[src/rtl/ram_arbiter_if.sv]
// Bundles the two requester handshakes and the Ram pins of ram_arbiter.
// RAM_ARB_STATS_EN adds the Cnt0/Cnt1/Conflict statistics signals.
interface ram_arbiter_if #(
  parameter int unsigned AddrWidth = 5,
  parameter int unsigned DataWidth = 8
);
  logic                 Req0;
  logic                 Wr0;
  logic [AddrWidth-1:0] Addr0;
  logic [DataWidth-1:0] WData0;
  logic                 Ack0;
  logic [DataWidth-1:0] RData0;

  logic                 Req1;
  logic                 Wr1;
  logic [AddrWidth-1:0] Addr1;
  logic [DataWidth-1:0] WData1;
  logic                 Ack1;
  logic [DataWidth-1:0] RData1;

  logic [1:0]           Gnt;

  logic [AddrWidth-1:0] RamAddr;
  logic [DataWidth-1:0] RamDataIn;
  logic                 RamRWS;
  logic                 RamCS;
  logic [DataWidth-1:0] RamDataOut;

`ifdef RAM_ARB_STATS_EN
  logic [15:0]          Cnt0;
  logic [15:0]          Cnt1;
  logic                 Conflict;
`endif

  // Client side: requesters plus the Ram instance.
  modport master (
    output Req0, Wr0, Addr0, WData0,
    output Req1, Wr1, Addr1, WData1,
    input  Ack0, RData0, Ack1, RData1, Gnt,
    input  RamAddr, RamDataIn, RamRWS, RamCS,
    output RamDataOut
`ifdef RAM_ARB_STATS_EN
    , input Cnt0, Cnt1, Conflict
`endif
  );

  // Arbiter side.
  modport slave (
    input  Req0, Wr0, Addr0, WData0,
    input  Req1, Wr1, Addr1, WData1,
    output Ack0, RData0, Ack1, RData1, Gnt,
    output RamAddr, RamDataIn, RamRWS, RamCS,
    input  RamDataOut
`ifdef RAM_ARB_STATS_EN
    , output Cnt0, Cnt1, Conflict
`endif
  );
endinterface

[src/rtl/ram_arbiter.sv]
// Two-requester round-robin arbiter sequencing accesses onto a single-port async Ram.
// Optional RAM_ARB_STATS_EN adds saturating per-requester counters and a Conflict pulse.
module ram_arbiter #(
  parameter int unsigned AddrWidth = 5,
  parameter int unsigned DataWidth = 8
) (
  input logic          Clk,
  input logic          Rst,
  ram_arbiter_if.slave bus
);

  typedef enum logic [1:0] {StIdle, StSetup, StStrobe, StHold} stateT;

  stateT                stateQ, stateD;
  logic                 ownerQ, ownerD;
  logic                 lastGntQ, lastGntD;
  logic [1:0]           gntQ, gntD;
  logic [AddrWidth-1:0] ramAddrQ, ramAddrD;
  logic [DataWidth-1:0] ramDataInQ, ramDataInD;
  logic                 ramRwsQ, ramRwsD;
  logic                 ramCsQ, ramCsD;
  logic                 ack0Q, ack0D;
  logic                 ack1Q, ack1D;
  logic [DataWidth-1:0] rData0Q, rData0D;
  logic [DataWidth-1:0] rData1Q, rData1D;
  logic                 winner;
`ifdef RAM_ARB_STATS_EN
  logic [15:0]          cnt0Q, cnt0D;
  logic [15:0]          cnt1Q, cnt1D;
  logic                 conflictQ, conflictD;
`endif

  always_comb begin
    stateD     = stateQ;
    ownerD     = ownerQ;
    lastGntD   = lastGntQ;
    gntD       = gntQ;
    ramAddrD   = ramAddrQ;
    ramDataInD = ramDataInQ;
    ramRwsD    = ramRwsQ;
    ramCsD     = 1'b0;
    ack0D      = 1'b0;
    ack1D      = 1'b0;
    rData0D    = rData0Q;
    rData1D    = rData1Q;
    winner     = 1'b0;
`ifdef RAM_ARB_STATS_EN
    cnt0D      = cnt0Q;
    cnt1D      = cnt1Q;
    conflictD  = 1'b0;
`endif

    unique case (stateQ)
      StIdle: begin
        // On a tie the requester that did not own the previous access wins.
        winner = (bus.Req0 && bus.Req1) ? ~lastGntQ : bus.Req1;
        if (bus.Req0 || bus.Req1) begin
          stateD     = StSetup;
          ownerD     = winner;
          gntD       = winner ? 2'b10 : 2'b01;
          ramAddrD   = winner ? bus.Addr1 : bus.Addr0;
          ramDataInD = winner ? bus.WData1 : bus.WData0;
          ramRwsD    = winner ? bus.Wr1 : bus.Wr0;
`ifdef RAM_ARB_STATS_EN
          conflictD  = bus.Req0 && bus.Req1;
`endif
        end
      end
      StSetup: begin
        ramCsD = 1'b1;
        stateD = StStrobe;
      end
      StStrobe: begin
        // Ram output is sampled while CS is still asserted.
        if (!ramRwsQ) begin
          if (ownerQ) rData1D = bus.RamDataOut;
          else        rData0D = bus.RamDataOut;
        end
        ack0D  = ~ownerQ;
        ack1D  = ownerQ;
        stateD = StHold;
      end
      StHold: begin
        lastGntD = ownerQ;
        gntD     = 2'b00;
        stateD   = StIdle;
`ifdef RAM_ARB_STATS_EN
        if (!ownerQ && cnt0Q != 16'hFFFF) cnt0D = cnt0Q + 16'd1;
        if (ownerQ && cnt1Q != 16'hFFFF)  cnt1D = cnt1Q + 16'd1;
`endif
      end
      default: stateD = StIdle;
    endcase
  end

  always_ff @(posedge Clk or posedge Rst) begin
    if (Rst) begin
      stateQ     <= StIdle;
      ownerQ     <= 1'b0;
      lastGntQ   <= 1'b1;
      gntQ       <= 2'b00;
      ramAddrQ   <= '0;
      ramDataInQ <= '0;
      ramRwsQ    <= 1'b0;
      ramCsQ     <= 1'b0;
      ack0Q      <= 1'b0;
      ack1Q      <= 1'b0;
      rData0Q    <= '0;
      rData1Q    <= '0;
`ifdef RAM_ARB_STATS_EN
      cnt0Q      <= 16'd0;
      cnt1Q      <= 16'd0;
      conflictQ  <= 1'b0;
`endif
    end else begin
      stateQ     <= stateD;
      ownerQ     <= ownerD;
      lastGntQ   <= lastGntD;
      gntQ       <= gntD;
      ramAddrQ   <= ramAddrD;
      ramDataInQ <= ramDataInD;
      ramRwsQ    <= ramRwsD;
      ramCsQ     <= ramCsD;
      ack0Q      <= ack0D;
      ack1Q      <= ack1D;
      rData0Q    <= rData0D;
      rData1Q    <= rData1D;
`ifdef RAM_ARB_STATS_EN
      cnt0Q      <= cnt0D;
      cnt1Q      <= cnt1D;
      conflictQ  <= conflictD;
`endif
    end
  end

  assign bus.Ack0      = ack0Q;
  assign bus.Ack1      = ack1Q;
  assign bus.RData0    = rData0Q;
  assign bus.RData1    = rData1Q;
  assign bus.Gnt       = gntQ;
  assign bus.RamAddr   = ramAddrQ;
  assign bus.RamDataIn = ramDataInQ;
  assign bus.RamRWS    = ramRwsQ;
  assign bus.RamCS     = ramCsQ;
`ifdef RAM_ARB_STATS_EN
  assign bus.Cnt0      = cnt0Q;
  assign bus.Cnt1      = cnt1Q;
  assign bus.Conflict  = conflictQ;
`endif

endmodule
[src/flat_wrapper.sv]
// flat-port wrapper written by rule: the top's interface ports become plain ports
module ram_arbiter_flat 
#(
  parameter int unsigned AddrWidth = 5,
  parameter int unsigned DataWidth = 8
)
  (Clk, Rst, bus_Req0, bus_Wr0, bus_Addr0, bus_WData0, bus_Req1, bus_Wr1, bus_Addr1, bus_WData1, bus_Ack0, bus_RData0, bus_Ack1, bus_RData1, bus_Gnt, bus_RamAddr, bus_RamDataIn, bus_RamRWS, bus_RamCS, bus_RamDataOut);
  ram_arbiter_if #(.AddrWidth(AddrWidth), .DataWidth(DataWidth)) bus_i ();
  input logic Clk;
  input logic Rst;
  input wire logic [$bits(bus_i.Req0)-1:0] bus_Req0;
  input wire logic [$bits(bus_i.Wr0)-1:0] bus_Wr0;
  input wire logic [$bits(bus_i.Addr0)-1:0] bus_Addr0;
  input wire logic [$bits(bus_i.WData0)-1:0] bus_WData0;
  input wire logic [$bits(bus_i.Req1)-1:0] bus_Req1;
  input wire logic [$bits(bus_i.Wr1)-1:0] bus_Wr1;
  input wire logic [$bits(bus_i.Addr1)-1:0] bus_Addr1;
  input wire logic [$bits(bus_i.WData1)-1:0] bus_WData1;
  output wire logic [$bits(bus_i.Ack0)-1:0] bus_Ack0;
  output wire logic [$bits(bus_i.RData0)-1:0] bus_RData0;
  output wire logic [$bits(bus_i.Ack1)-1:0] bus_Ack1;
  output wire logic [$bits(bus_i.RData1)-1:0] bus_RData1;
  output wire logic [$bits(bus_i.Gnt)-1:0] bus_Gnt;
  output wire logic [$bits(bus_i.RamAddr)-1:0] bus_RamAddr;
  output wire logic [$bits(bus_i.RamDataIn)-1:0] bus_RamDataIn;
  output wire logic [$bits(bus_i.RamRWS)-1:0] bus_RamRWS;
  output wire logic [$bits(bus_i.RamCS)-1:0] bus_RamCS;
  input wire logic [$bits(bus_i.RamDataOut)-1:0] bus_RamDataOut;
  assign bus_i.Req0 = bus_Req0;
  assign bus_i.Wr0 = bus_Wr0;
  assign bus_i.Addr0 = bus_Addr0;
  assign bus_i.WData0 = bus_WData0;
  assign bus_i.Req1 = bus_Req1;
  assign bus_i.Wr1 = bus_Wr1;
  assign bus_i.Addr1 = bus_Addr1;
  assign bus_i.WData1 = bus_WData1;
  assign bus_Ack0 = bus_i.Ack0;
  assign bus_RData0 = bus_i.RData0;
  assign bus_Ack1 = bus_i.Ack1;
  assign bus_RData1 = bus_i.RData1;
  assign bus_Gnt = bus_i.Gnt;
  assign bus_RamAddr = bus_i.RamAddr;
  assign bus_RamDataIn = bus_i.RamDataIn;
  assign bus_RamRWS = bus_i.RamRWS;
  assign bus_RamCS = bus_i.RamCS;
  assign bus_i.RamDataOut = bus_RamDataOut;
  ram_arbiter #(.AddrWidth(AddrWidth), .DataWidth(DataWidth)) u_core (.Clk(Clk), .Rst(Rst), .bus(bus_i));
endmodule
[config.mk]
export PLATFORM = ihp-sg13g2
export DESIGN_NAME = ram_arbiter_flat
export DESIGN_NICKNAME = d
export VERILOG_FILES = /design/src/rtl/ram_arbiter_if.sv /design/src/rtl/ram_arbiter.sv /design/src/flat_wrapper.sv
export SDC_FILE = /design/constraint.sdc
export NUM_CORES = 1
export LEC_CHECK = 0
export BUFFER_PORTS_ARGS = -buffer_cell sg13g2_buf_2
export CAP_MARGIN = 25
export CORE_UTILIZATION = 40
export DETAILED_ROUTE_END_ITERATION = 10
export MAX_ROUTING_LAYER = Metal4
export PLACE_DENSITY = 0.79
export SLEW_MARGIN = 20
export SYNTH_ARGS = -nofsm -noshare
export SYNTH_HDL_FRONTEND = slang
export SYNTH_SLANG_ARGS = --single-unit
[constraint.sdc]
create_clock -name Clk -period 1.5 [get_ports Clk]
set_input_delay 0.075 -clock Clk [delete_from_list [all_inputs] [get_ports Clk]]
set_output_delay 0.075 -clock Clk [all_outputs]
set_load 0.02 [all_outputs]
==> summary by stage, run 1 <==
Timing
The final critical path time including I/O delays and setup is about 1.1 ns. The final-report hold violation count came to 0. The max-slew violation count is 0. Between clock sinks in the finished design, the worst skew comes to approximately 0.0044 ns. The final sum of negative setup slack is 0 ns. Setup repair after global routing left no endpoint under its margin. At the pin with the least slew margin, the transition time is between 0.3 and 0.4 ns. Setup violations remaining at the end of the flow were counted as 0. The worst setup margin is around 0.38 ns. The share of the cycle needed by the critical path after routing is 0.750. The number of max-fanout violations in the final report is 0. Derived from the worst setup path, the maximum achievable clock frequency is between 0.8 and 0.9 GHz. The worst pin sits at a relative slew slack of 0.850.

The worst hold-check slack is 0.0450 ns.

Logic synthesis
By area, the combinational part of the netlist is dominated by simple AND/OR/NAND/NOR gates. Of the total synthesized cell area, the portion taken by XOR and XNOR cells is 0.00466. The fraction of the mapped netlist area in simple logic gates is 0.189. The count of synthesis-stage warnings from yosys is 1. The post-synthesis instance area is 0.00311 mm2.

The synthesized instance count is roughly 150. The compound-cell area share of the yosys netlist is 0.0583. In this run, distinct cell masters in the synthesized netlist total 19. After synthesis, the share of cell area in mux cells is 0.0933. Averaged over all synthesized cells, the footprint is roughly 20 um2.

The net count of the mapped netlist is 191. The sequential fraction of the synthesis area is 0.614. The synthesized design contains 39 register bits.

Power
The leakage power total is about 230 nW. For this design the ratio of total power to cell area is about 1000 mW/mm2. The maximum VDD drop is between 10 and 15 mV.

Detailed routing
The detail route stage leaves a number of antenna-violating nets equal to 0. After the first detailed-routing iteration, the DRC count stood at 79. After detailed routing, the average wire length per cell comes to approximately 29 um. The number of vias in the routed layout is ~1500. The pre-antenna-repair detailed-routing pass consisted of 4 iterations. The total DRC errors in the routed layout is 0.

The ratio of routed vias to standard cells is ~6. The routed design has between 6 and 7 mm of wire.

Die
The die covers 0.0152 mm2. For this configuration, the core starts out at a cell density of 0.426. The floorplan has 22 rows. The total area inside the core boundary comes to between 0.007 and 0.008 mm2. In this run the vertical extent of the chip is between 100 and 150 um.

For this floorplan the total number of well-tap instances is 0. The chip width is around 120 um. During I/O placement, the number of pins put on the boundary was 75.

Worst setup path
Of all nets on the critical path, the largest fanout is 8. Among all stages on the critical path, the largest delay is contributed by nor2_1. The arrival time of the worst setup path is ~1.2 ns. The sort of element at the end of the critical path is a register. For the worst setup path, the data required time is 1.60 ns. The largest stage delay on the critical path is about 0.31 ns. The number of buffers and inverters on the critical path is 1. The launching element type of the critical path is a register. The family of cells with the greatest summed delay on the critical path is simple AND/OR/NAND/NOR gates.

The kind of critical path is register to register. Walking the worst path, the cells encountered are nor2_1 > buf_1 > nand4_1 > nand3_1.

Clocking
The clock tree synthesis step divided the H-tree into 3 levels. After clock tree synthesis, the clock-pin slew on the worst setup and hold paths is ~0.04 ns. The maximum clock path buffer count is 2. The master cell of the clock root buffer is buf_4. The cts-stage hold buffer count is 0. The total CTS buffers is 9. The clock drives 39 sinks. The number of setup buffers added after CTS is 0. The clock tree from TritonCTS is built. In this run, post-CTS repair resized a total of 0 instances. The worst-skew pair later-pin latency is 0.22 ns.

GRT
The number of global-route vias before repair is approximately 1600. The first global-routing pass estimated around 11 mm of wire. The initial antenna violation count is 0. The total congestion overflow after global routing is 0. Entering global routing, the biggest net connects 9 pins. Across every metal layer, demand over resource in global routing totals 0.0905.

Placed design
After legalization and detailed placement, the total HPWL measured about 5.7 mm. The congestion estimate from routability-driven global placement came to between 0.6 and 0.7. Before CTS, the worst setup slack after placement is between 0.3 and 0.4 ns.

The number of I/O port buffers is 74.

Job
The count of maximum capacitance violations is 0.

Final layout
The total of fill cells in the finished design is 399. The multi-input gate area in the final layout is ~0.0011 mm2. The area growth from synthesis to layout is 27.3%. Leaving out fill and tap cells, the most frequent cells in the layout are buf_2, dfrbpq_1, nand4_1. In the final layout, the share of cells above drive strength 1 is 0.368. The layout net count is roughly 280.

The diode insertion count for antenna repair is 0. Summing all flip-flop and latch instances after layout gives roughly 0.0019 mm2. The most common library cell in the layout ignoring fill and taps is buf_2.

Status
The flow ran to the end, and the final reports show no timing, DRC or antenna violations.

Hold path
The min-delay analysis places its worst path in the category input pin to register.
layout make-up:
type	instances	area share
timing repair buffer	93	0.205
clock inverter	1	0.00137
clock buffer	9	0.0330
inverter	5	0.00687
sequential	39	0.482
multi-input combinational	95	0.271
worst register-to-register path: stages (launching register included):
cell and delay (ns):
dfrbpq_1 0.23, nor2_1 0.31, buf_1 0.23, nand4_1 0.17, nand3_1 0.06
where the power goes:
part           switching (W)  total [W]  internal (W)
clock network       0.000216   0.000437      0.000221
logic               0.000745    0.00134      0.000590
registers           0.000191    0.00230       0.00211
total                0.00115    0.00407       0.00292
flip-flops by register name (all words and copies together), names as in the netlist:
| register | flops |
|---|---|
| u_core.bus.RData0 | 8 |
| u_core.bus.RamCS | 1 |
| u_core.bus.RamDataIn | 8 |
| u_core.bus.Ack1 | 1 |
| u_core.lastGntQ | 1 |
| u_core.bus.RData1 | 8 |
| u_core.bus.RamRWS | 1 |
| u_core.stateQ | 2 |
| u_core.bus.Gnt | 2 |
| u_core.bus.RamAddr | 5 |
| u_core.bus.Ack0 | 1 |
| u_core.ownerQ | 1 |
cells by family (layout without fill, tap and decap cells):
logic type,count (synthesis),after routing
flip-flops,39,39
AO/OA/AOI/OAI,20,20
buffers and inverters,17,108
AND/OR/NAND/NOR,58,58
multiplexers,16,16
XOR/XNOR,1,1
layer usage:
layer | wire length [um] | track usage | vias to the layer above
Metal3 | 3500 | 0.112 | 28
Metal4 | 115 | 0 | 0
Metal5 | 0 | - | -
Metal2 | 3340 | 0.152 | 667
Metal1 | - | - | 772
synth_stat cells, drive strengths merged:
master	n	area, um2
nand4	28	305
dfrbpq	39	1910
nor3	2	32.7
o21ai	19	172
and2	1	9.07
a21oi	1	9.07
xor2	1	14.5
nand2b	2	23.6
nor2	4	32.7
inv	5	27.2
nor2b	1	9.07
buf	12	99.8
nand3	16	145
or2	1	9.07
mux2	16	290
nand2	3	21.8
through the flow:
step | total power, W | util | instance area (um2) | cells
finish | 0.00407 | 0.542 | 3960 | 242
global route | 0.00430 | 0.542 | 3960 | 242
CTS | 0.00411 | 0.542 | 3960 | 242
detailed placement | 0.00367 | 0.524 | 3820 | 232
global placement | 0.00363 | 0.524 | 3820 | 232
floorplan | 0.00311 | - | 3110 | 151
worst paths after layout:
path                                           endpoint  slack [ns]  cells past startpoint        startpoint
worst max register to register  u_core.bus.RamDataIn[6]        0.38                      4  u_core.stateQ[1]
min in group asynchronous          u_core.bus.RData0[2]        0.20                      2               Rst
worst max-delay path            u_core.bus.RamDataIn[6]        0.38                      4  u_core.stateQ[1]
worst min-delay path            u_core.bus.RamDataIn[2]        0.04                      3     bus_WData1[2]
worst min register to register          u_core.lastGntQ        0.30                      2   u_core.lastGntQ
max in group asynchronous         u_core.bus.RamAddr[2]        0.87                      4               Rst
Power figures use the tool's default switching activity.
==> run 2: changes to the inputs <==
==> constraint.sdc (replaced) <==
create_clock -name Clk -period 1.05 [get_ports Clk]
set_input_delay 0.0525 -clock Clk [delete_from_list [all_inputs] [get_ports Clk]]
set_output_delay 0.0525 -clock Clk [all_outputs]
set_load 0.02 [all_outputs]
==> run 2 against run 1 <==
Compared with the run above:
- final cell count is 1.2% higher
- critical endpoint is now u_core.bus.RamRWS
- routed wire length is 2.6% lower
- flip-flop and latch count stayed put
==> summary by stage, run 2 (synthesis results as in run 1) <==
Detailed routing
The total DRC errors in the routed layout is 0 (unchanged). The number of vias in the routed layout is 1455 (-0.82%). The detailed router's first-iteration violation count came to 123 (+56%). The remaining antenna violation count after routing is 0 (unchanged). The average wire length per cell after detail routing is 27.6 um (-3.8%). The final routed wirelength across all metal layers is 6.77 mm (-2.6%). The ratio of routed vias to standard cells was 5.94 (-2.0%). The detailed-router iteration count before antenna repair is 4 (unchanged).

Placed design
The routability congestion estimate is 0.678 (-0.59%). The cell area after placement is 0.00389 mm2 (+1.8%). The total placed cells including tap cells is 235 (+1.3%).

The number of I/O port buffers is 74 (unchanged). The total half-perimeter wirelength after legalization and detailed placement is 5.47 mm (-3.4%).

Timing
The share of the cycle needed by the critical path after routing was 0.889 (+0.139). The number of max-fanout violations in the final report is 0 (unchanged). The final sum of negative setup slack was 0 ns (unchanged). The clock skew after layout is 0.00414 ns (-0.000274 ns). Setup repair after global routing left no endpoint under its margin. The slew at the pin closest to its max-slew limit came to 0.216 ns (-0.160 ns).

The final-report hold violation count is 0 (unchanged). The final critical path time including I/O delays and setup came to 0.933 ns (-0.191 ns). The highest achievable clock rate was 1.07 GHz (+20%).

The total of endpoints with negative setup slack in the final report was 0 (unchanged). The worst slew slack as a fraction of its limit was 0.914 (+0.0638). The max-slew violation count is 0 (unchanged).

Final layout
The share of cells above drive strength 1 came to 0.392 (+0.0241). The area growth from synthesis to layout is 29.6%. The count of non-filler cells in the finished layout is 245 (+1.2%). The library cell used most frequently in the layout, excluding fill and tap cells, is buf_2.

The layout net count is 286 (+1.1%). The final non-filler cell area is 0.00403 mm2 (+1.8%). The diode insertion count for antenna repair is 0 (unchanged).

Leaving out fill and tap cells, the most frequent cells in the layout are buf_2, dfrbpq_1, nand4_1.

Worst setup path
The worst setup path startpoint is u_core.stateQ[1]. The arrival time of the worst setup path is 1.03 ns (-0.20 ns). The maximum fanout encountered on the critical timing path is 7 (-1). In this run the critical register-to-register path is captured at u_core.bus.RamRWS. The launching element type of the critical path is a register. STA classifies the critical path endpoint as a register.

The startpoint of the most critical register-to-register path is u_core.stateQ[1]. The number of cells on the worst reg-to-reg path came to 4 (unchanged). The data required time at the worst endpoint is 1.14 ns (-0.46 ns).

The worst reg-to-reg setup slack came to 0.12 ns (-0.26 ns). The kind of critical path is register to register.

Power
The maximum VDD drop is 8.43 mV (-30%). The power density normalized to cell area is 1450 mW/mm2 (+42%). The leakage power total was 234 nW (+0.33%).

Hold path
The startpoint of the worst hold path is bus_Addr1[3]. The worst hold path terminates at u_core.bus.RamAddr[3]. The number of cells traversed by the worst hold path came to 3 (unchanged). The min-delay analysis places its worst path in the category input pin to register.

Die
The effective utilization at floorplan is 0.426 (unchanged). The count of pins on the block boundary is 75 (unchanged). The chip width is 123 um (unchanged). The overall die height came to 123 um (unchanged). The overall die area came to 0.0152 mm2 (unchanged). The number of placement rows is 22 (unchanged). The number of tap cells inserted is 0 (unchanged).

The core region area is 0.00730 mm2 (unchanged).

Clocking
The worst-skew pair later-pin latency was 0.22 ns (about the same). The total CTS buffers is 9 (unchanged). The maximum clock path buffer count came to 2 (unchanged). The number of instances resized during post-cts repair was 0 (unchanged). The cts-stage hold buffer count is 0 (unchanged). The register clock-pin slew on the reported worst setup and hold paths is 0.04 ns (about the same). The number of buffers inserted by post-CTS setup repair came to 0 (unchanged).

The maximum level of the CTS H-tree is 3 (unchanged). TritonCTS built the clock tree. The count of clock tree sinks is 39 (unchanged).

Clock tree synthesis selected as its root buffer the cell buf_4.

GRT
The overall fraction of global-route tracks in use is 0.0868 (-0.00376). The wire length of the first global-routing pass is 10.4 mm (-4.1%). The number of global-route vias before repair is 1596 (-0.81%). The pin count of the biggest net entering global routing is 9 (unchanged). The total congestion overflow after global routing is 0 (unchanged).

The initial antenna violation count is 0 (unchanged).

Job
The count of maximum capacitance violations is 0 (unchanged).

Status
The flow ran to the end, and the final reports show no timing, DRC or antenna violations.
==> run 2: changes by cell type in the layout (fill, tap and decap cells not counted) <==
cell / before / now
buf_4: 9 / 13
buf_8: 0 / 1
buf_1: 17 / 14
nor2_2: 1 / 2
buf_2: 76 / 77
nor2_1: 3 / 2
==> run 2: layer usage <==
layer   vias to the layer above  GRT usage  wire length, um
Metal5                        -          -                0
Metal4                        0          0              131
Metal3                       28      0.106             3280
Metal2                      646      0.147             3360
Metal1                      781          -                -
==> run 2: cell type report <==
type	count	area (um2)
multi-input combinational	95	1080
clock buffer	9	131
clock inverter	1	5.44
inverter	5	27.2
fill	382	3270
timing repair buffer	96	882
sequential	39	1910
==> run 2: stage by stage <==
step                      utilization  setup slack, ns  total power, W  hold WS (ns)
after detailed placement        0.533           0.0754         0.00528         0.251
after floorplan                     -            0.111         0.00445         0.175
final                           0.552            0.117         0.00587        0.0198
after CTS                       0.552           0.0539         0.00592       0.00396
after global routing            0.552          0.00656         0.00618       0.00396
after global placement          0.533            0.113         0.00524         0.246
==> run 2: worst max path at each step <==
stage / to / slack [ns]
2_1_floorplan: u_core.bus.Ack0 / 0.11
3_3_place_gp: u_core.bus.RamAddr[1] / 0.11
3_5_place_dp: u_core.bus.RamAddr[1] / 0.08
4_1_cts: u_core.bus.RamRWS / 0.05
5_1_grt: u_core.bus.RamAddr[3] / 0.007
6_report: u_core.bus.RamRWS / 0.12
==> run 2: report_power, final <==
part	switching, W	total (W)	internal, W
Clock	0.000312	0.000629	0.000316
Combinational	0.00108	0.00197	0.000892
Sequential	0.000259	0.00327	0.00301
Total	0.00165	0.00587	0.00422
==> run 2: critical path, cell delays in order, from the launching register on <==
cell      delay, ns
dfrbpq_1       0.24
or2_1          0.21
buf_1          0.13
o21ai_1        0.11
nand3_1        0.10
==> run 3: changes to the inputs <==
--- a/config.mk
+++ b/config.mk
@@ -11,6 +11,7 @@
 export DETAILED_ROUTE_END_ITERATION = 10
 export MAX_ROUTING_LAYER = Metal4
 export PLACE_DENSITY = 0.79
+export REMOVE_ABC_BUFFERS = 1
 export SLEW_MARGIN = 20
 export SYNTH_ARGS = -nofsm -noshare
 export SYNTH_HDL_FRONTEND = slang
==> run 3 against run 2 <==
Compared with the run above:
- clock skew hardly changed
- core utilization is 0.40 points higher
- setup slack worse by 0.011 ns
- via count is 4.9% higher
- critical endpoint is now u_core.bus.RamDataIn[5]
- largest power group unchanged
- highest routed layer unchanged
==> summary by stage, run 3 (synthesis results as in run 1) <==
Final layout
The final cell utilization of the core was 0.556 (+0.00397). The diode insertion count for antenna repair is 0 (unchanged). The layout net count was 287 (+0.35%). The top cell types in the final layout, fill and taps aside, are buf_2, dfrbpq_1, nand4_1. The count of non-filler cells in the finished layout is 246 (+0.41%). The share of cells above drive strength 1 is 0.407 (+0.0147). The most common library cell in the layout ignoring fill and taps is buf_2.

The area growth from synthesis to layout is 30.6%.

Clocking
The master cell of the clock root buffer is buf_4. The count of clock tree sinks came to 39 (unchanged). The worst-skew pair later-pin latency is 0.22 ns (about the same). The maximum level of the CTS H-tree was 3 (unchanged). The total CTS buffers is 9 (unchanged).

The cts-stage hold buffer count is 0 (unchanged). The number of buffers inserted by post-CTS setup repair is 0 (unchanged). The maximum clock path buffer count came to 2 (unchanged).

TritonCTS built the clock tree. The register clock-pin slew on the reported worst setup and hold paths came to 0.04 ns (about the same). The number of instances resized during post-cts repair is 0 (unchanged).

Timing
Setup repair after global routing left no endpoint under its margin. The slew at the pin closest to its max-slew limit is 0.231 ns (+0.0148 ns). The total of endpoints with negative setup slack in the final report is 0 (unchanged). The final-report hold violation count is 0 (unchanged). The number of max-fanout violations in the final report came to 0 (unchanged). The worst slew slack as a fraction of its limit is 0.908 (-0.00591). The highest achievable clock rate is 1.06 GHz (-1.2%). The final critical path time including I/O delays and setup is 0.944 ns (+0.0111 ns). The max-slew violation count came to 0 (unchanged).

The share of the cycle needed by the critical path after routing is 0.899 (+0.0106). The clock skew after layout came to 0.00459 ns (+0.000451 ns). The worst hold-check slack is 0.0219 ns (+0.00214 ns).

GRT
The pin count of the biggest net entering global routing came to 9 (unchanged). The total congestion overflow after global routing is 0 (unchanged). The number of global-route vias before repair came to 1727 (+8.2%).

The wire length of the first global-routing pass was 11.0 mm (+5.2%). The initial antenna violation count is 0 (unchanged). The overall fraction of global-route tracks in use is 0.0906 (+0.00385).

Die
The number of tap cells inserted is 0 (unchanged). The number of placement rows is 22 (unchanged). The chip width came to 123 um (unchanged). The overall die area was 0.0152 mm2 (unchanged). The overall die height was 123 um (unchanged). The effective utilization at floorplan is 0.426 (unchanged). The core region area is 0.00730 mm2 (unchanged). The count of pins on the block boundary is 75 (unchanged).

Power
The combinational share of power came to 0.341 (+0.005). The maximum VDD drop was 11.8 mV (+40%). The switching power of the nets is 0.00168 W (+1.9%). The power density normalized to cell area is 1460 mW/mm2 (+0.25%).

The switching share of power was 0.284 (+0.00255). The share of total power in the clock network is 0.106 (about the same). The leakage power total is 230 nW (-1.6%).

The share of total power in sequential cells is 0.553 (-0.004). The internal cell power is 0.00424 W (+0.61%).

Detailed routing
The total DRC errors in the routed layout is 0 (unchanged). The number of vias in the routed layout came to 1527 (+4.9%). The average wire length per cell after detail routing is 28.1 um (+1.6%). The remaining antenna violation count after routing is 0 (unchanged). The ratio of routed vias to standard cells is 6.21 (+4.5%).

The final routed wirelength across all metal layers is 6.91 mm (+2.1%). The detailed router's first-iteration violation count is 114 (-7.3%). The detailed-router iteration count before antenna repair is 4 (unchanged).

Worst setup path
The data required time at the worst endpoint is 1.15 ns (about the same). For this design, the slowest cell found on the critical path is dfrbpq_1. The signal on the critical path passes through nand2_1 > buf_4 > buf_1 > nand4_1 > nand3_1.

The number of buffers and inverters on the critical path is 2 (+1). In this design, the largest share of critical-path delay is due to simple AND/OR/NAND/NOR gates. The sort of element at the end of the critical path is a register.

The worst setup path is launched from a register. The maximum fanout encountered on the critical timing path is 8 (+1). The arrival time of the worst setup path is 1.04 ns (about the same).

The largest stage delay on the critical path came to 0.21 ns (-0.03 ns). The kind of critical path is register to register.

Status
The run finished with clean final reports.

Placed design
The total placed cells including tap cells was 236 (+0.43%). The number of I/O port buffers was 74 (unchanged). The routability congestion estimate is 0.748 (+10%). The total half-perimeter wirelength after legalization and detailed placement is 5.63 mm (+2.9%).

Job
The count of maximum capacitance violations is 0 (unchanged).

Hold path
The path class of the tightest hold or removal check is input pin to register.
[run 3: cell count changes in the layout (fill, tap and decap cells not counted)]
cell / before / now
buf_1: 14 / 11
buf_2: 77 / 80
buf_8: 1 / 2
[run 3: final timing paths]
path                       slack [ns]  cells after the start                       to            start
max in group asynchronous        0.55                      4    u_core.bus.RamAddr[0]              Rst
min reg2reg                      0.30                      1          u_core.bus.Ack0    u_core.ownerQ
min                              0.02                      3  u_core.bus.RamDataIn[4]    bus_WData1[4]
max                              0.11                      5  u_core.bus.RamDataIn[5]  u_core.lastGntQ
min in group asynchronous        0.22                      2     u_core.bus.RData1[5]              Rst
max reg2reg                      0.11                      5  u_core.bus.RamDataIn[5]  u_core.lastGntQ
[run 3: power by group through the flow]
stage	sequential [W]	combinational (W)	clock (W)
after global placement	0.00328	0.00200	0
final	0.00327	0.00202	0.000630
after global routing	0.00334	0.00221	0.000707
after floorplan	0.00361	0.000772	0
after detailed placement	0.00329	0.00203	0
after CTS	0.00328	0.00203	0.000649
[run 3: metal layers]
metal | up-vias | routed length [um] | GRT usage | part of all wire
Metal5 | - | 0 | - | 0
Metal4 | 0 | 59 | 0 | 0.0085
Metal3 | 18 | 4090 | 0.130 | 0.59
Metal2 | 729 | 2770 | 0.129 | 0.40
Metal1 | 780 | - | - | -
[run 3: stage by stage]
step	setup slack (ns)	cell area [um2]	TNS, ns	total power, W
3_5_place_dp	0.0835	3920	0	0.00533
2_1_floorplan	-0.202	3010	-2.99	0.00438
4_1_cts	0.0793	4060	0	0.00596
6_report	0.106	4060	0	0.00592
3_3_place_gp	0.126	3920	0	0.00527
5_1_grt	0.0308	4060	0	0.00626
[run 3: final cells by class]
| type | instances | area [um2] |
|---|---|---|
| multi-input combinational | 95 | 1080 |
| clock inverter | 1 | 5.44 |
| clock buffer | 9 | 131 |
| fill | 389 | 3240 |
| inverter | 5 | 27.2 |
| sequential | 39 | 1910 |
| timing repair buffer | 97 | 911 |
[run 3: tightest hold or removal path, delay by kind of cell]
family                 cells  cell delay, ns
and+or+nand+nor            2            0.09
buffers and inverters      1            0.06
